File: config.mk
export PLATFORM = ihp-sg13g2
export DESIGN_NAME = mux_tree_pipe
export DESIGN_NICKNAME = d
export VERILOG_FILES = /design/src/rtl/mux_tree_pipe.sv
export SDC_FILE = /design/constraint.sdc
export NUM_CORES = 1
export LEC_CHECK = 0
export ABC_AREA = 1
export ABC_CLOCK_PERIOD_IN_PS = 1000
export BUFFER_PORTS_ARGS = -buffer_cell sg13g2_buf_2
export CELL_PAD_IN_SITES_DETAIL_PLACEMENT = 0
export CELL_PAD_IN_SITES_GLOBAL_PLACEMENT = 1
export CORE_ASPECT_RATIO = 0.6
export CORE_MARGIN = 20
export CORE_UTILIZATION = 35
export CTS_CLUSTER_SIZE = 7
export DETAILED_ROUTE_END_ITERATION = 10
export PLACE_DENSITY = 0.75
export SLEW_MARGIN = 0
export SYNTH_ARGS = -nofsm -noshare
export SYNTH_HDL_FRONTEND = slang
export SYNTH_SLANG_ARGS = --single-unit
File: constraint.sdc
create_clock -name clk -period 1 [get_ports clk]
set_clock_uncertainty 0.2 [all_clocks]
set_input_delay 0.1 -clock clk [delete_from_list [all_inputs] [get_ports clk]]
set_output_delay 0.1 -clock clk [all_outputs]
set_load 0.05 [all_outputs]
File: src/rtl/mux_tree_pipe.sv
// Pipelined N:1 mux for WIDTH-bit channels built from registered radix-4 stages,
// with valid/ready handshake, per-beat captured select and an auto-scan pointer.
module mux_tree_pipe #(
   parameter int unsigned WIDTH = 8,
   parameter int unsigned N     = 8,
   localparam int unsigned SELW   = $clog2(N),
   localparam int unsigned STAGES = (N <= 4) ? 1 : ((N <= 16) ? 2 : 3)
) (
   input  logic                 clk,
   input  logic                 rst,
   input  logic [N*WIDTH-1:0]   in_data,
   input  logic                 in_valid,
   output logic                 in_ready,
   input  logic                 mode,
   input  logic [SELW-1:0]      sel,
   input  logic                 scan_clr,
   output logic [WIDTH-1:0]     out_data,
   output logic [SELW-1:0]      out_ch,
   output logic                 out_valid,
   input  logic                 out_ready
);

   localparam int unsigned PADN = 4 ** STAGES;

   logic                 stall;
   logic                 accept;
   logic [SELW-1:0]      scan_d, scan_q;
   logic [SELW:0]        sel_ext;
   logic [SELW-1:0]      ch_acc;
   logic [PADN*WIDTH-1:0] in_flat;
   logic [WIDTH-1:0]     in_pad [PADN];

   assign stall    = out_valid && !out_ready;
   assign in_ready = !stall;
   assign accept   = in_valid && in_ready;

   // Out-of-range manual selects clamp to the last real channel.
   assign sel_ext = {1'b0, sel};
   assign ch_acc  = mode ? scan_q :
                    ((sel_ext >= (SELW+1)'(N)) ? SELW'(N - 1) : sel);

   // Pad to a full radix-4 tree; padded channels are zero and never selected.
   assign in_flat = (PADN*WIDTH)'(in_data);
   always_comb begin
      for (int k = 0; k < PADN; k++) begin
         in_pad[k] = in_flat[k*WIDTH +: WIDTH];
      end
   end

   always_comb begin
      scan_d = scan_q;
      if (scan_clr) begin
         scan_d = '0;
      end else if (accept && mode) begin
         scan_d = (scan_q == SELW'(N - 1)) ? '0 : scan_q + SELW'(1);
      end
   end

   always_ff @(posedge clk) begin
      if (rst) begin
         scan_q <= '0;
      end else begin
         scan_q <= scan_d;
      end
   end

   for (genvar s = 0; s < STAGES; s++) begin : g_st
      localparam int unsigned NODES = 4 ** (STAGES - 1 - s);
      localparam int unsigned IW    = $clog2(4 * NODES);

      logic [WIDTH-1:0] src [4*NODES];
      logic             src_valid;
      logic [SELW-1:0]  src_ch;
      logic [1:0]       idx;
      logic [IW-1:0]    pos;
      logic [WIDTH-1:0] data_d [NODES];
      logic [WIDTH-1:0] data_q [NODES];
      logic             valid_d, valid_q;
      logic [SELW-1:0]  ch_d, ch_q;

      if (s == 0) begin : g_head
         assign src       = in_pad;
         assign src_valid = in_valid;
         assign src_ch    = ch_acc;
      end else begin : g_body
         assign src       = g_st[s-1].data_q;
         assign src_valid = g_st[s-1].valid_q;
         assign src_ch    = g_st[s-1].ch_q;
      end

      // Each stage consumes the next two select bits of the carried tag.
      assign idx = 2'(src_ch >> (2 * s));

      always_comb begin
         valid_d = valid_q;
         ch_d    = ch_q;
         data_d  = data_q;
         pos     = '0;
         if (!stall) begin
            valid_d = src_valid;
            ch_d    = src_ch;
            for (int j = 0; j < NODES; j++) begin
               pos       = IW'(4 * j) | IW'(idx);
               data_d[j] = src[pos];
            end
         end
      end

      always_ff @(posedge clk) begin
         if (rst) begin
            valid_q <= 1'b0;
            ch_q    <= '0;
            for (int j = 0; j < NODES; j++) begin
               data_q[j] <= '0;
            end
         end else begin
            valid_q <= valid_d;
            ch_q    <= ch_d;
            data_q  <= data_d;
         end
      end
   end

   assign out_valid = g_st[STAGES-1].valid_q;
   assign out_data  = g_st[STAGES-1].data_q[0];
   assign out_ch    = g_st[STAGES-1].ch_q;

endmodule

File: ihp-sg13g2_excerpts/config.mk
# Some lines of ihp-sg13g2/config.mk
# A value set with ?= is a default, which the design's own settings replace.
export DONT_USE_CELLS += \
sg13g2_lgcp_1 \
sg13g2_sighold \
sg13g2_slgcp_1 \
sg13g2_dfrbp_2
export CORE_MARGIN ?= 17.5
export PLACE_DENSITY ?= 0.65
export MIN_ROUTING_LAYER    ?= Metal2
export MAX_ROUTING_LAYER    ?= Metal5
File: ihp-sg13g2_excerpts/tech.lef
# Some lines of ihp-sg13g2/lef/sg13g2_tech.lef
LAYER Metal1
  TYPE ROUTING ;
  DIRECTION HORIZONTAL ;
  PITCH 0.42 ;
  WIDTH 0.16 ;
END Metal1
LAYER Metal2
  TYPE ROUTING ;
  DIRECTION VERTICAL ;
  PITCH 0.48 ;
  WIDTH 0.20 ;
END Metal2
LAYER Metal3
  TYPE ROUTING ;
  DIRECTION HORIZONTAL ;
  PITCH 0.42 ;
  WIDTH 0.20 ;
END Metal3
LAYER Metal4
  TYPE ROUTING ;
  DIRECTION VERTICAL ;
  PITCH 0.48 ;
  WIDTH 0.20 ;
END Metal4
LAYER Metal5
  TYPE ROUTING ;
  DIRECTION HORIZONTAL ;
  PITCH 0.42 ;
  WIDTH 0.20 ;
END Metal5
# Some lines of ihp-sg13g2/lef/sg13g2_stdcell.lef
SITE CoreSite
  CLASS CORE ;
  SIZE 0.48 BY 3.78 ;
END CoreSite
File: ihp-sg13g2_excerpts/setRC.tcl
# Some lines of ihp-sg13g2/setRC.tcl
# Resistance in kohm and capacitance in pF, per um of wire. Final timing uses extracted values instead.
set_layer_rc -layer Metal2 -resistance 2.53519E-03 -capacitance 1.69121E-04
set_layer_rc -layer Metal3 -resistance 1.54329E-03 -capacitance 1.82832E-04
set_layer_rc -layer Metal4 -resistance 6.31424E-04 -capacitance 1.66454E-04
set_layer_rc -layer Metal5 -resistance 6.84051E-04 -capacitance 8.57431E-05
set_wire_rc -signal -resistance 2.07259E-03 -capacitance 1.73072E-04
set_wire_rc -clock -resistance 2.48603E-03 -capacitance 1.44812E-04
File: ihp-sg13g2_excerpts/cells.lib
/* Excerpt of the cell library that the flow read, with its values unchanged. Cells: for some kinds
   of gate, the type with the most instances after synthesis (run 1). It also covers part of the
   worst setup path after layout (run 1). Delay tables are given for some arcs of that path. The
   other tables are samples, cut to their first index points. Other cells, attributes and tables are
   omitted. */
/* ihp-sg13g2/lib/sg13g2_stdcell_typ_1p20V_25C.lib */
library (sg13g2_stdcell_typ_1p20V_25C) {
  delay_model : table_lookup;
  capacitive_load_unit (1,pf);
  leakage_power_unit : "1pW";
  time_unit : "1ns";
  voltage_unit : "1V";
  input_threshold_pct_fall : 50;
  input_threshold_pct_rise : 50;
  nom_temperature : 25;
  nom_voltage : 1.2;
  output_threshold_pct_fall : 50;
  output_threshold_pct_rise : 50;
  slew_lower_threshold_pct_fall : 20;
  slew_lower_threshold_pct_rise : 20;
  slew_upper_threshold_pct_fall : 80;
  slew_upper_threshold_pct_rise : 80;
  operating_conditions (sg13g2_stdcell_typ_1p20V_25C) {
    process : 1;
    temperature : 25;
    voltage : 1.2;
  }
  power_lut_template (POWER_7x7ds1) {
    variable_1 : input_transition_time;
    variable_2 : total_output_net_capacitance;
  }
  lu_table_template (TIMING_DELAY_7x7ds1) {
    variable_1 : input_net_transition;
    variable_2 : total_output_net_capacitance;
  }
  power_lut_template (passive_POWER_7x1ds1) {
    variable_1 : input_transition_time;
  }
  cell (sg13g2_a21oi_2) {
    area : 14.5152;
    pin (Y) {
      direction : "output";
      function : "!((A1*A2)+B1)";
      max_capacitance : 0.6;
      timing () {
        related_pin : "A1";
        timing_sense : negative_unate;
        timing_type : combinational;
        cell_rise (TIMING_DELAY_7x7ds1) {
          index_1 ("0.0186, 0.0966, 0.174, 0.3294, 0.6408, 1.263, 2.5074");
          index_2 ("0.001, 0.0468, 0.078, 0.1296, 0.216, 0.36, 0.6");
          values ( \
            "0.0426892, 0.17852, 0.269002, 0.418546, 0.668609, 1.08553, 1.78121", \
            "0.0672979, 0.210893, 0.301835, 0.45173, 0.702437, 1.11971, 1.81559", \
            "0.0802396, 0.238021, 0.330107, 0.480263, 0.7311, 1.14825, 1.84389", \
            "0.0951889, 0.285704, 0.384, 0.537452, 0.789222, 1.20678, 1.90207", \
            "0.110399, 0.361723, 0.476112, 0.64425, 0.905577, 1.32634, 2.02224", \
            "0.124845, 0.46811, 0.612654, 0.813549, 1.10723, 1.55231, 2.25791", \
            "0.1438, 0.608124, 0.804323, 1.06648, 1.4228, 1.93615, 2.69882" \
          );
        }
      }
    }
    pin (A1) {
      direction : "input";
      capacitance : 0.00581304;
    }
    pin (A2) {
      direction : "input";
      capacitance : 0.00608028;
    }
    pin (B1) {
      direction : "input";
      capacitance : 0.00564011;
    }
  }
  cell (sg13g2_buf_8) {
    area : 23.5872;
    pin (X) {
      direction : "output";
      function : "A";
      max_capacitance : 2.4;
      timing () {
        related_pin : "A";
        timing_sense : positive_unate;
        timing_type : combinational;
        cell_rise (TIMING_DELAY_7x7ds1) {
          index_1 ("0.0186, 0.0966, 0.174, 0.3294, 0.6408, 1.263, 2.5074");
          index_2 ("0.001, 0.1872, 0.312, 0.5184, 0.864, 1.44, 2.4");
          values ( \
            "0.0558704, 0.128711, 0.172578, 0.244419, 0.365035, 0.565099, 0.898737", \
            "0.0936785, 0.167695, 0.211413, 0.283443, 0.403843, 0.604508, 0.938082", \
            "0.118276, 0.194256, 0.23788, 0.309986, 0.430223, 0.630608, 0.964049", \
            "0.153844, 0.234287, 0.277558, 0.348997, 0.468887, 0.668695, 1.00243", \
            "0.202884, 0.292883, 0.335451, 0.406911, 0.526009, 0.725633, 1.05896", \
            "0.269509, 0.377137, 0.419155, 0.489546, 0.608051, 0.806617, 1.13888", \
            "0.359444, 0.487487, 0.536873, 0.606497, 0.725066, 0.923544, 1.25452" \
          );
        }
      }
    }
    pin (A) {
      direction : "input";
      capacitance : 0.00856578;
    }
  }
  cell (sg13g2_dfrbpq_1) {
    area : 48.9888;
    cell_leakage_power : 510.516;
    pin (Q) {
      direction : "output";
      function : "IQ";
      max_capacitance : 0.3;
    }
    pin (CLK) {
      direction : "input";
      capacitance : 0.00276968;
      internal_power () {
        rise_power (passive_POWER_7x1ds1) {
          index_1 ("0.0186, 0.0966");
          values ( \
            "0.0110468, 0.0106605" \
          );
        }
      }
    }
    pin (D) {
      direction : "input";
      capacitance : 0.00141962;
    }
    pin (RESET_B) {
      direction : "input";
      capacitance : 0.00508666;
    }
    ff (IQ,IQN) {
      clear : "RESET_B'";
      clocked_on : "CLK";
      next_state : "D";
    }
  }
  cell (sg13g2_nand3_1) {
    area : 9.072;
    cell_leakage_power : 87.1848;
    pin (Y) {
      direction : "output";
      function : "!(A*B*C)";
      max_capacitance : 0.3;
      timing () {
        related_pin : "B";
        timing_sense : negative_unate;
        timing_type : combinational;
        cell_rise (TIMING_DELAY_7x7ds1) {
          index_1 ("0.0186, 0.0966, 0.174, 0.3294, 0.6408, 1.263, 2.5074");
          index_2 ("0.001, 0.0234, 0.039, 0.0648, 0.108, 0.18, 0.3");
          values ( \
            "0.0295372, 0.0930953, 0.136422, 0.208544, 0.327595, 0.527243, 0.85908", \
            "0.057047, 0.136423, 0.18092, 0.252667, 0.372284, 0.571684, 0.903882", \
            "0.0721303, 0.171405, 0.220565, 0.294749, 0.414805, 0.614123, 0.946171", \
            "0.0919035, 0.226326, 0.287454, 0.373062, 0.500542, 0.702267, 1.03455", \
            "0.116275, 0.306293, 0.388494, 0.499949, 0.652717, 0.873069, 1.21365", \
            "0.142293, 0.409546, 0.527117, 0.676919, 0.880621, 1.15463, 1.53984", \
            "0.164137, 0.535143, 0.703779, 0.922972, 1.20536, 1.57533, 2.06682" \
          );
        }
      }
      internal_power () {
        related_pin : "C";
        rise_power (POWER_7x7ds1) {
          index_1 ("0.0186, 0.0966");
          index_2 ("0.001, 0.0234");
          values ( \
            "0.00232837, 0.00234017", \
            "0.00211818, 0.00223454" \
          );
        }
      }
    }
    pin (A) {
      direction : "input";
      capacitance : 0.00287977;
    }
    pin (B) {
      direction : "input";
      capacitance : 0.00300949;
    }
    pin (C) {
      direction : "input";
      capacitance : 0.00297917;
    }
  }
  cell (sg13g2_o21ai_1) {
    area : 9.072;
    cell_leakage_power : 126.64;
    pin (Y) {
      direction : "output";
      function : "!((A1+A2)*B1)";
      max_capacitance : 0.3;
    }
    pin (A1) {
      direction : "input";
      capacitance : 0.00337155;
    }
    pin (A2) {
      direction : "input";
      capacitance : 0.0033406;
    }
    pin (B1) {
      direction : "input";
      capacitance : 0.00320963;
    }
  }
}
# The excerpt's cells in the synthesized netlist (run 1)
[synth_cell_usage] lib_cell="nand3_1" n=65 total_area_um2=589.7
[synth_cell_usage] lib_cell="o21ai_1" n=39 total_area_um2=353.8
[synth_cell_usage] lib_cell="dfrbpq_1" n=35 total_area_um2=1714.6
[synth_cell_usage] lib_cell="a21oi_2" n=17 total_area_um2=246.8
[synth_cell_usage] lib_cell="buf_8" n=4 total_area_um2=94.3
[synth_cell_usage] lib_cell="types not in the excerpt (16)" n=123 total_area_um2=1077.8
[synth_cell_usage] lib_cell="total" n=283 total_area_um2=4077.0

# Worst setup path after layout (run 1), arc by arc
# Loads are pin plus wire capacitance. Wire resistance can move a delay away from a plain table lookup.
[layout_launch] path_kind="reg-to-reg" launch_clock_arrival_ns=0.1691
[layout_path_arcs] lib_cell="dfrbpq_2" arc="CLK->Q" edge_in_out="rise->fall" input_wire_delay_ns=0.0000 in_slew_ns=0.0287 fanout=2 load_pF=0.0088 cell_delay_ns=0.1823 out_arrival_ns=0.3514
[layout_path_arcs] lib_cell="nand2_2" arc="A->Y" edge_in_out="fall->rise" input_wire_delay_ns=0.0000 in_slew_ns=0.0276 fanout=5 load_pF=0.0296 cell_delay_ns=0.0655 out_arrival_ns=0.4169
[layout_path_arcs] lib_cell="buf_1" arc="A->X" edge_in_out="rise->rise" input_wire_delay_ns=0.0004 in_slew_ns=0.0790 fanout=1 load_pF=0.0092 cell_delay_ns=0.0997 out_arrival_ns=0.5170
[layout_path_arcs] lib_cell="buf_8" arc="A->X" edge_in_out="rise->rise" input_wire_delay_ns=0.0000 in_slew_ns=0.0476 fanout=8 load_pF=0.0293 cell_delay_ns=0.0809 out_arrival_ns=0.5979
[layout_path_arcs] lib_cell="buf_1" arc="A->X" edge_in_out="rise->rise" input_wire_delay_ns=0.0004 in_slew_ns=0.0285 fanout=2 load_pF=0.0077 cell_delay_ns=0.0736 out_arrival_ns=0.6719
[layout_path_arcs] lib_cell="nand3_1" arc="A->Y" edge_in_out="rise->fall" input_wire_delay_ns=0.0000 in_slew_ns=0.0404 fanout=1 load_pF=0.0115 cell_delay_ns=0.1164 out_arrival_ns=0.7884
[layout_path_arcs] lib_cell="nand3_1" arc="B->Y" edge_in_out="fall->rise" input_wire_delay_ns=0.0002 in_slew_ns=0.1163 fanout=1 load_pF=0.0067 cell_delay_ns=0.0824 out_arrival_ns=0.8710
[layout_path_arcs] lib_cell="nand2_2" arc="A->Y" edge_in_out="rise->fall" input_wire_delay_ns=0.0001 in_slew_ns=0.0604 fanout=1 load_pF=0.0112 cell_delay_ns=0.0638 out_arrival_ns=0.9349
[layout_path_arcs] lib_cell="a21oi_2" arc="A1->Y" edge_in_out="fall->rise" input_wire_delay_ns=0.0002 in_slew_ns=0.0504 fanout=1 load_pF=0.0029 cell_delay_ns=0.0584 out_arrival_ns=0.9934
[layout_path_end] arrival_ns=0.9935 t_required_ns=0.8487 setup_slack_ns=-0.1448

==> summary.txt, run 1 <==
Run status
  – Result of the run: finished, violations left
  – Failing checks: negative setup slack

Clock network
  – Number of H-tree levels: 3
  – Clock tree from TritonCTS: built
  – Clock sinks: 35
  – Later-pin clock latency in the skew report: 0.17 ns
  – Clock buffer depth: 2
  – TritonCTS buffer count: 9
  – Clock slew at the register clock pins of the worst setup and hold paths: 0.03 ns
  – Root cell of the clock tree: buf_8

Global routing
  – All-Layer GR Usage: 6.954%
  – Vias in the first global route: 2,723
  – Wire length of the first global-routing pass: 17,170 um
  – Number of antenna violations at the first check in global routing: 0
  – Maximum number of pins on one net before global-route repair: 9
  – Gr ovfl total: 0

Layout
  – Diode insertion count for antenna repair: 0
  – Post-route core utilization: 56.91%
  – Number of non-filler instances in the completed layout: 477
  – Total number of nets in the final design: 547
  – Relative area change from synthesis to final layout: 53.72%
  – Fraction of final layout cells sized beyond drive strength 1: 40.88%
  – Filler cell count in the final layout: 636
  – Area of all placed cells without fillers: 6267 um^2
  – Storage element area: 1718 um^2
  – Area occupied by multi-input gates: 2090 um^2

Power and ir drop
  – Leakage power summed over all cells: 341.3 nW
  – Power per cell area: 617.0 nW/um^2
  – Peak supply drop: 18,170 uV
  – Post-layout power: 3.867 mW

STA
  – Max-slew violation count: 0
  – Slew Limit Headroom: 91.92%
  – Hold violation total from the final report: 0
  – Unrepaired setup endpoints after global routing: true
  – Number of max-fanout violations in the final report: 0
  – Post-route worst setup slack: -0.1448 ns
  – Fraction of the cycle the final worst path needs: 114.5%
  – Min Clock Period, post-route: 1.145 ns
  – Maximum frequency from static timing analysis: 873.5 MHz
  – Total negative slack for setup checks: -1.507 ns
  – Tightest hold margin: 0.01972 ns
  – Number of endpoints failing setup at the final stage: 17
  – Tightest Pin Transition: 0.2026 ns

Routing
  – Number of remaining DRC errors: 0
  – Antenna-violating nets left: 0
  – Initial DRC Count: 69
  – Routed wirelength normalized by instance count: 23.47 um
  – Routed Wire Length: 11,190 um
  – Detailed-route vias per instance: 5.094
  – DRT Pass-1 Iters: 4
  – Routed vias: 2,430

Critical path
  – Cell count of the worst reg-to-reg path: 8
  – CP Cell Sequence: nand2_2 -> buf_1 -> buf_8 -> buf_1 -> nand3_1 -> nand3_1 -> nand2_2 -> a21oi_2
  – Slack of the worst reg-to-reg path: -0.14 ns
  – Number of buffer and inverter instances along the worst setup path: 3
  – Critical R2R Capture: g_st[0].data_q[18]
  – Type of element capturing the critical path: flip-flop
  – CP delay by family, top: simple AND/OR/NAND/NOR gates
  – Crit path arrival time: 0.99 ns
  – Delay of the slowest cell on the worst path: 0.18 ns
  – Top fanout value on the critical path: 8
  – Slowest stage cell on the critical path: dfrbpq_2
  – Crit Reg-Reg Startpoint: scan_q[0]
  – Worst EP required: 0.85 ns
  – CP Launch Type: flip-flop
  – Crit path kind: flip-flop to flip-flop

Hold path
  – Hold path start: in_data[31]
  – Hold/Removal Path Class: input port to flip-flop
  – Hold Path Cell Cnt: 5
  – Hold Path Sink: g_st[0].data_q[31]

Logic synthesis
  – Avg Inst Size Synth: 14.41 um^2
  – Proportion of synthesized chip area in sequential cells: 42.06%
  – Synth Instances: 283
  – Warnings from Yosys: 1
  – Total standard cell area after synthesis: 4077 um^2
  – Count of different cell masters after synthesis: 21
  – Flip-flop and latch count after synthesis: 35

Die
  – Width of the chip: 179.3 um
  – Starting Density: 37.02%
  – Area of the die: 22,170 um^2
  – I/O pin total: 86
  – Well tap count: 0
  – Vertical die dimension: 123.6 um
  – Number of cell rows: 21
  – Area of the core region: 11,010 um^2

Place
  – Dpl cells: 449
  – Number of input and output port buffers inserted: 85
  – Instance area at placement: 5648 um^2
  – Dpl hpwl: 9345 um
  – Post-placement setup slack: -0.1982 ns
  – Routability cong.: 0.6052

Flow run
  – Number of max-cap violations: 0
==> kinds of logic (layout without fill, tap and decap cells) <==
family	count (synthesis)	in the layout	synth area share, %
flip-flops	35	35	42.06
AND/OR/NAND/NOR	141	141	31.15
other	1	35	0.1780
XOR/XNOR	1	1	0.3560
buffers and inverters	32	192	7.744
AO/OA/AOI/OAI	73	73	18.51
==> Yosys cell counts <==
| cell | number | area share (%) |
|---|---|---|
| xnor2_1 | 1 | 0.36 |
| nand3_1 | 65 | 14 |
| a21oi_1 | 17 | 3.8 |
| nor2b_1 | 1 | 0.22 |
| dfrbpq_1 | 35 | 42 |
| o21ai_1 | 39 | 8.7 |
| nor2_2 | 1 | 0.27 |
| a21oi_2 | 17 | 6.1 |
| nand2b_1 | 13 | 2.9 |
| buf_4 | 2 | 0.71 |
| buf_1 | 9 | 1.6 |
| buf_2 | 8 | 1.8 |
| nand2_1 | 30 | 5.3 |
| buf_8 | 4 | 2.3 |
| tiehi | 1 | 0.18 |
| and2_1 | 1 | 0.22 |
| inv_1 | 8 | 1.1 |
| inv_4 | 1 | 0.27 |
| nor2_1 | 2 | 0.36 |
| nand2_2 | 26 | 6.9 |
| nor3_1 | 2 | 0.45 |
==> where the power goes <==
| group | internal (mW) | switching, mW | total (mW) |
|---|---|---|---|
| Clock | 0.675 | 0.404 | 1.08 |
| Sequential | 2.03 | 0.0379 | 2.07 |
| Combinational | 0.340 | 0.379 | 0.719 |
| Total | 3.05 | 0.821 | 3.87 |
==> worst max path at each step <==
stage               from            endpoint  cells past startpoint
2_1_floorplan  out_valid  g_st[0].data_q[24]                      5
6_report       scan_q[0]  g_st[0].data_q[18]                      8
3_5_place_dp        mode  g_st[0].data_q[16]                      9
5_1_grt        scan_q[0]  g_st[0].data_q[24]                      8
3_3_place_gp        mode  g_st[0].data_q[20]                      8
4_1_cts        scan_q[0]  g_st[0].data_q[24]                      8
==> repair_timing <==
action | 4_1_cts | 5_1_grt
setup buffers | 4 | 9
gates resized for setup | 22 | 16
hold endpoints to repair | 5 | 0
setup endpoints to repair | 32 | 35
pin swaps | 9 | 13
hold buffers | 3 | 0
==> layer usage <==
| layer | wire length (um) | track usage [%] | vias up |
|---|---|---|---|
| Metal1 | - | - | 1348 |
| Metal2 | 4674 | 13.04 | 1070 |
| Metal3 | 6485 | 14.51 | 12 |
| Metal4 | 33 | 0 | 0 |
| Metal5 | 0 | 0 | - |
==> worst register-to-register path: cells and delay by family (launching register included) <==
kind | cells | stage delay (ns)
AND/OR/NAND/NOR | 4 | 0.33
buffers and inverters | 3 | 0.25
flip-flops | 1 | 0.18
AO/OA/AOI/OAI | 1 | 0.06
==> final cells by class <==
cell class	instances	area share [%]
Multi-Input combinational cell	215	33.35
Timing Repair Buffer	169	30.46
Sequential cell	35	27.42
Tie cell	35	4.053
Clock buffer	9	3.387
Inverter	9	0.8975
Clock inverter	5	0.4343
==> sequential cells by signal, indices dropped and copies added, names as in the netlist <==
signal        flops
g_st.data_q      16
scan_q            3
g_st.ch_q         3
out_valid         1
out_data          8
out_ch            3
g_st.valid_q      1
==> cells in the final DEF, fill, tap and decap left out, types with 2 or more instances in the layout <==
master / synthesis / routed
dlygate4sd3_1: 0 / 3
dfrbpq_1: 35 / 33
o21ai_1: 39 / 39
a21oi_2: 17 / 17
buf_4: 2 / 4
inv_1: 8 / 12
nand2b_1: 13 / 11
buf_1: 9 / 41
dfrbpq_2: 0 / 2
nand2_1: 30 / 20
nor2_1: 2 / 2
buf_8: 4 / 27
buf_2: 8 / 99
nand2b_2: 0 / 2
tiehi: 1 / 35
a21oi_1: 17 / 17
nand2_2: 26 / 36
buf_16: 0 / 4
nand3_1: 65 / 65
nor3_1: 2 / 2
No activity file was read; power rests on OpenSTA's default activity.
==> run 2: changes to the inputs <==
--- a/config.mk
+++ b/config.mk
@@ -12,10 +12,10 @@
 export CELL_PAD_IN_SITES_GLOBAL_PLACEMENT = 1
 export CORE_ASPECT_RATIO = 0.6
 export CORE_MARGIN = 20
-export CORE_UTILIZATION = 35
-export CTS_CLUSTER_SIZE = 7
+export CORE_UTILIZATION = 25
+export CTS_CLUSTER_SIZE = 4
 export DETAILED_ROUTE_END_ITERATION = 10
-export PLACE_DENSITY = 0.75
+export PLACE_DENSITY = 0.56
 export SLEW_MARGIN = 0
 export SYNTH_ARGS = -nofsm -noshare
 export SYNTH_HDL_FRONTEND = slang
==> constraint.sdc (replaced) <==
create_clock -name clk -period 1 [get_ports clk]
set_clock_uncertainty 0.2 [all_clocks]
set_input_delay 0.1 -clock clk [delete_from_list [all_inputs] [get_ports clk]]
set_output_delay 0.1 -clock clk [all_outputs]
set_load 0.02 [all_outputs]
==> summary.txt, run 2 (synthesis results as in run 1) <==
Critical path
  – Top fanout value on the critical path: 8
  – Number of buffer and inverter instances along the worst setup path: 1
  – Crit path kind: flip-flop to flip-flop
  – CP delay by family, top: simple AND/OR/NAND/NOR gates
  – Delay of the slowest cell on the worst path: 0.18 ns
  – Critical path launch point: scan_q[0]
  – CP Cell Sequence: nand2_2 -> nand2_2 -> buf_4 -> nand2_1 -> nand3_1 -> nand2_2 -> a21oi_2
  – Type of element capturing the critical path: flip-flop
  – Worst EP required: 0.85 ns
  – CP Launch Type: flip-flop
  – Slowest stage cell on the critical path: dfrbpq_1
  – Most used cell along the critical path: nand2_2
  – Crit path arrival time: 0.94 ns
  – Crit Reg-Reg Startpoint: scan_q[0]

Die
  – Starting Density: 26.20%
  – Width of the chip: 204.9 um
  – Number of cell rows: 25
  – I/O pin total: 86
  – Area of the core region: 15,560 um^2
  – Vertical die dimension: 138.9 um
  – Well tap count: 0
  – Area of the die: 28,460 um^2

Global routing
  – Gr ovfl total: 0
  – Maximum number of pins on one net before global-route repair: 9
  – All-Layer GR Usage: 5.326%
  – Number of antenna violations at the first check in global routing: 0
  – Wire length of the first global-routing pass: 16,600 um
  – Vias in the first global route: 2,686

Place
  – Routability cong.: 0.5846
  – Post-placement setup slack: -0.2159 ns
  – Instance area at placement: 5499 um^2
  – Number of input and output port buffers inserted: 85
  – Dpl hpwl: 9382 um

STA
  – Fraction of the cycle the final worst path needs: 108.6%
  – Max-slew violation count: 0
  – Slew Limit Headroom: 92.17%
  – Unrepaired setup endpoints after global routing: true
  – Tightest Pin Transition: 0.1964 ns
  – Tightest hold margin: 0.01570 ns
  – Maximum frequency from static timing analysis: 921.2 MHz
  – Hold violation total from the final report: 0
  – Min Clock Period, post-route: 1.086 ns
  – Number of endpoints failing setup at the final stage: 19
  – Number of max-fanout violations in the final report: 0
  – Post-route worst setup slack: -0.08557 ns

Clock network
  – Later-pin clock latency in the skew report: 0.17 ns
  – Clock sinks: 35
  – Clock buffer depth: 2
  – Number of H-tree levels: 3
  – Clock slew at the register clock pins of the worst setup and hold paths: 0.03 ns
  – Clock tree from TritonCTS: built
  – TritonCTS buffer count: 9
  – Root cell of the clock tree: buf_8

Power and ir drop
  – Leakage power summed over all cells: 613.9 nW
  – Power per cell area: 605.8 nW/um^2
  – Peak supply drop: 14,960 uV

Routing
  – Length of routed Metal3 wiring: 6695 um
  – Routed vias: 2,401
  – Metal2 wire length: 4552 um
  – Number of remaining DRC errors: 0
  – Antenna-violating nets left: 0
  – Routed wirelength normalized by instance count: 24.38 um
  – Uppermost routed layer: Metal4
  – Initial DRC Count: 74
  – Routed Wire Length: 11,340 um
  – Routed Metal4 length: 89 um
  – DRT Pass-1 Iters: 4
  – Detailed-route vias per instance: 5.163

Hold path
  – Hold path start: in_data[11]
  – Hold/Removal Path Class: input port to flip-flop

Layout
  – Filler cell count in the final layout: 1,037
  – Total number of nets in the final design: 535
  – Commonest cells after routing, fill and taps aside: buf_2 (94), nand3_1 (65), nand2_2 (43)
  – Post-route core utilization: 40.65%
  – Relative area change from synthesis to final layout: 55.14%
  – Diode insertion count for antenna repair: 0
  – Most frequent standard cell in the layout excluding fill and tap cells: buf_2
  – Register containing the most flip-flops in the final layout: g_st.data_q
  – Fraction of final layout cells sized beyond drive strength 1: 44.95%
  – Area of all placed cells without fillers: 6325 um^2
  – Number of flip-flops in the largest register: 16

Flow run
  – Number of max-cap violations: 0

Run status
  – Result of the run: finished, violations left
  – Failing checks: negative setup slack
==> run 2: changes by cell type in the layout (fill, tap and decap cells not counted), moves of 3 or more <==
cell     previous run  this run
nand2_2            36        43
buf_1              41        24
buf_2              99        94
buf_4               4        14
nand2_1            20        13
buf_8              27        24
==> run 2: timing repair <==
action	in CTS	in global routing
gates resized for setup	35	26
setup buffers	8	7
pin swaps	15	17
cloned	0	0
hold buffers	4	0
hold endpoints to repair	6	0
setup endpoints to repair	25	35
==> run 2: where the power goes <==
| part | switching [mW] | internal [mW] | total (mW) |
|---|---|---|---|
| clock network | 0.398 | 0.674 | 1.07 |
| logic | 0.334 | 0.356 | 0.690 |
| registers | 0.0392 | 2.03 | 2.07 |
| total | 0.772 | 3.06 | 3.83 |
==> run 2: path summary, 6_finish.rpt <==
check | slack (ns) | cells past startpoint | end
setup / recovery | -0.09 | 7 | g_st[0].data_q[31]
hold reg to reg | 0.08 | 2 | out_ch[1]
hold / removal | 0.02 | 5 | g_st[0].data_q[27]
setup reg to reg | -0.09 | 7 | g_st[0].data_q[31]
==> run 2: layout make-up <==
| type | instances | area [um^2] | share of cell area (%) |
|---|---|---|---|
| Tie cell | 35 | 254.0 | 4.016 |
| Inverter | 9 | 63.50 | 1.004 |
| Multi-Input combinational cell | 215 | 2132 | 33.71 |
| Sequential cell | 35 | 1715 | 27.11 |
| Clock inverter | 5 | 27.22 | 0.4303 |
| Timing Repair Buffer | 157 | 1921 | 30.38 |
| Clock buffer | 9 | 212.3 | 3.356 |
==> run 2: worst register-to-register path, delay by kind of cell, from the launching register on <==
kind	cells	stage delay [ns]
compound gates	1	0.05
buf+inv	1	0.13
flops	1	0.18
simple gates	5	0.40
==> run 2: metal layers <==
| metal | track usage (%) | up-vias |
|---|---|---|
| Metal5 | 0 | - |
| Metal1 | - | 1329 |
| Metal3 | 11.56 | 17 |
| Metal2 | 9.399 | 1055 |
| Metal4 | 0 | 0 |
==> run 2: through the flow <==
step           setup TNS, ns  power (mW)  instances
3_5_place_dp          -2.622       2.684        435
4_1_cts               -1.529       3.848        461
3_3_place_gp          -2.380       2.683        435
5_1_grt               -2.520       3.992        465
6_report              -1.027       3.832        465
2_1_floorplan              0       2.403        317
==> run 3: changes to the inputs <==
--- a/config.mk
+++ b/config.mk
@@ -5,7 +5,6 @@
 export SDC_FILE = /design/constraint.sdc
 export NUM_CORES = 1
 export LEC_CHECK = 0
-export ABC_AREA = 1
 export ABC_CLOCK_PERIOD_IN_PS = 1000
 export BUFFER_PORTS_ARGS = -buffer_cell sg13g2_buf_2
 export CELL_PAD_IN_SITES_DETAIL_PLACEMENT = 0
@@ -15,7 +14,8 @@
 export CORE_UTILIZATION = 25
 export CTS_CLUSTER_SIZE = 4
 export DETAILED_ROUTE_END_ITERATION = 10
-export PLACE_DENSITY = 0.56
+export PLACE_DENSITY = 0.55
+export SETUP_SLACK_MARGIN = 0.3
 export SLEW_MARGIN = 0
 export SYNTH_ARGS = -nofsm -noshare
 export SYNTH_HDL_FRONTEND = slang
==> summary.txt, run 3 <==
Run status
  – Result of the run: finished, violations left
  – Failing checks: negative hold slack, negative setup slack

Logic synthesis
  – Flip-flop and latch count after synthesis: 35
  – Fraction of post-synthesis cell area in the top cell type by area: 39.09%
  – Cell with the most instances after synthesis: o21ai_1
  – Synth Instances: 315
  – Top cell type by total area after synthesis: dfrbpq_1
  – Top area cells in the synthesized netlist: dfrbpq_1 (39%), o21ai_1 (13%), a22oi_1 (7.9%)
  – Proportion of synthesized chip area in sequential cells: 39.09%
  – Avg Inst Size Synth: 13.93 um^2
  – Count of different cell masters after synthesis: 27
  – Top FF cell, synth: dfrbpq_1
  – Total standard cell area after synthesis: 4387 um^2
  – Warnings from Yosys: 1
  – Most numerous cell types in the synthesized netlist: o21ai_1 (64), nand2_1 (40), dfrbpq_1 (35)

Critical path
  – Top fanout value on the critical path: 8
  – CP Launch Type: flip-flop
  – Most used cell along the critical path: buf_8
  – CP Cell Sequence: buf_8 -> buf_8 -> nand2_2 -> a22oi_1 -> a21oi_2 -> o21ai_1 -> nor2b_1
  – Crit path arrival time: 0.98 ns
  – Delay of the slowest cell on the worst path: 0.21 ns
  – Slack of the worst reg-to-reg path: -0.13 ns
  – Slowest stage cell on the critical path: dfrbpq_2
  – CP delay by family, top: compound AO/OA/AOI/OAI gates
  – Crit path kind: flip-flop to flip-flop
  – Type of element capturing the critical path: flip-flop
  – Worst EP required: 0.85 ns
  – Number of buffer and inverter instances along the worst setup path: 2

Die
  – I/O pin total: 86
  – Number of cell rows: 26
  – Area of the die: 30,090 um^2
  – Area of the core region: 16,750 um^2
  – Starting Density: 26.20%
  – Well tap count: 0
  – Vertical die dimension: 142.6 um
  – Width of the chip: 211.0 um

Hold path
  – Hold/Removal Path Class: input port to flip-flop

Layout
  – Register containing the most flip-flops in the final layout: g_st.data_q
  – Number of flip-flops in the largest register: 16
  – Number of non-filler instances in the completed layout: 499
  – Commonest cells after routing, fill and taps aside: buf_2 (88), o21ai_1 (64), buf_8 (42)
  – Relative area change from synthesis to final layout: 58.11%
  – Most frequent standard cell in the layout excluding fill and tap cells: buf_2
  – Area of all placed cells without fillers: 6936 um^2
  – Diode insertion count for antenna repair: 0
  – Fraction of final layout cells sized beyond drive strength 1: 43.29%
  – Total number of nets in the final design: 569

Global routing
  – Wire length of the first global-routing pass: 19,480 um
  – Vias in the first global route: 2,858
  – Gr ovfl total: 0
  – Number of antenna violations at the first check in global routing: 0
  – All-Layer GR Usage: 5.814%
  – Maximum number of pins on one net before global-route repair: 9

Place
  – Dpl hpwl: 10,490 um
  – Routability cong.: 0.5429
  – Dpl cells: 465
  – Number of input and output port buffers inserted: 85
  – Instance area at placement: 5706 um^2

STA
  – Max-slew violation count: 0
  – Total negative slack for setup checks: -2.103 ns
  – Post-route worst setup slack: -0.1303 ns
  – Min Clock Period, post-route: 1.130 ns
  – Slew Limit Headroom: 89.23%
  – Maximum frequency from static timing analysis: 884.7 MHz
  – Number of endpoints failing setup at the final stage: 28
  – Unrepaired setup endpoints after global routing: true
  – Tightest hold margin: -0.1127 ns
  – Fraction of the cycle the final worst path needs: 113.0%
  – Hold violation total from the final report: 7
  – Number of max-fanout violations in the final report: 0
  – Tightest Pin Transition: 0.2700 ns

Power and ir drop
  – Share of total power in sequential cells: 52.7%
  – Part of the power in the clock network: 27.7%
  – Leakage power summed over all cells: 660.2 nW
  – Combinational fraction of design power: 19.6%
  – Switching share of power: 20.46%
  – Peak supply drop: 6561 uV
  – Psw: 0.8064 mW
  – Internal power summed over all cells: 3.134 mW
  – Post-layout power: 3.941 mW
  – Power per cell area: 568.2 nW/um^2

Clock network
  – TritonCTS buffer count: 9
  – Clock tree from TritonCTS: built
  – Clock slew at the register clock pins of the worst setup and hold paths: 0.03 ns
  – Number of H-tree levels: 3
  – Clock buffer depth: 2
  – Clock sinks: 35
  – Later-pin clock latency in the skew report: 0.17 ns
  – Root cell of the clock tree: buf_8

Routing
  – Initial DRC Count: 144
  – Detailed-route vias per instance: 5.315
  – Routed wirelength normalized by instance count: 26.12 um
  – Number of remaining DRC errors: 0
  – Routed Wire Length: 13,030 um
  – DRT Pass-1 Iters: 4
  – Routed vias: 2,652
  – Antenna-violating nets left: 0

Flow run
  – Number of max-cap violations: 0
## run 3: cell types whose count changed in the layout (fill, tap and decap cells not counted), sizes merged, moves of 10 or more
cell	before	now
nor2	3	22
nand2b	13	0
nand2	56	40
nor2b	1	20
o21ai	39	64
buf	162	172
a21oi	34	22
nor3	2	15
nand3	65	1
a22oi	0	32
inv	14	25
## run 3: worst paths after layout
| path | start | cells past startpoint | to |
|---|---|---|---|
| max | scan_q[0] | 7 | g_st[0].data_q[28] |
| min | scan_clr | 2 | scan_q[2] |
| max reg2reg | scan_q[0] | 7 | g_st[0].data_q[28] |
| min reg2reg | g_st[0].valid_q | 2 | g_st[0].valid_q |
## run 3: power by group through the flow
stage | Combinational [mW] | Sequential, mW | Clock [mW]
5_1_grt | 0.836 | 2.08 | 1.18
6_report | 0.772 | 2.08 | 1.09
2_1_floorplan | 0.339 | 2.08 | 0
3_3_place_gp | 0.593 | 2.08 | 0
3_5_place_dp | 0.594 | 2.08 | 0
4_1_cts | 0.755 | 2.08 | 1.12
## run 3: repair_timing
item	in CTS	in global routing
resized for setup	103	17
setup buffers	17	3
endpoints found under the hold margin	7	7
pin swaps	46	21
setup endpoints to repair	48	48
## run 3: routing by layer
metal   track usage [%]  routed length (um)
Metal5                0                   0
Metal3            9.883                5989
Metal4                0                 137
Metal2            13.88                6904
## run 3: through the flow
stage | setup WS (ns) | util [%] | hold slack [ns]
floorplan | -0.09848 | - | -0.04186
CTS | -0.1287 | 40.82 | -0.1371
finish | -0.1303 | 41.42 | -0.1127
global route | -0.1868 | 41.42 | -0.1281
global placement | -0.1985 | 34.07 | 0.04320
detailed placement | -0.2020 | 34.07 | 0.04876
## run 3: cells by family after synthesis
family,synth area share (%)
AOI/OAI and AO/OA,26.28
and+or+nand+nor,18.78
buffers and inverters,10.96
DFF,39.09
muxes,3.723
xor gates and xnor gates,0.9928
other,0.1655
## run 3: area by class of cell
cell class	count	area [um^2]
clock buffer	9	212.3
clock inverter	5	27.22
fill	1108	9810
inverter	20	114.3
multi-input combinational	232	2442
sequential	35	1740
tie	35	254.0
timing repair buffer	163	2146
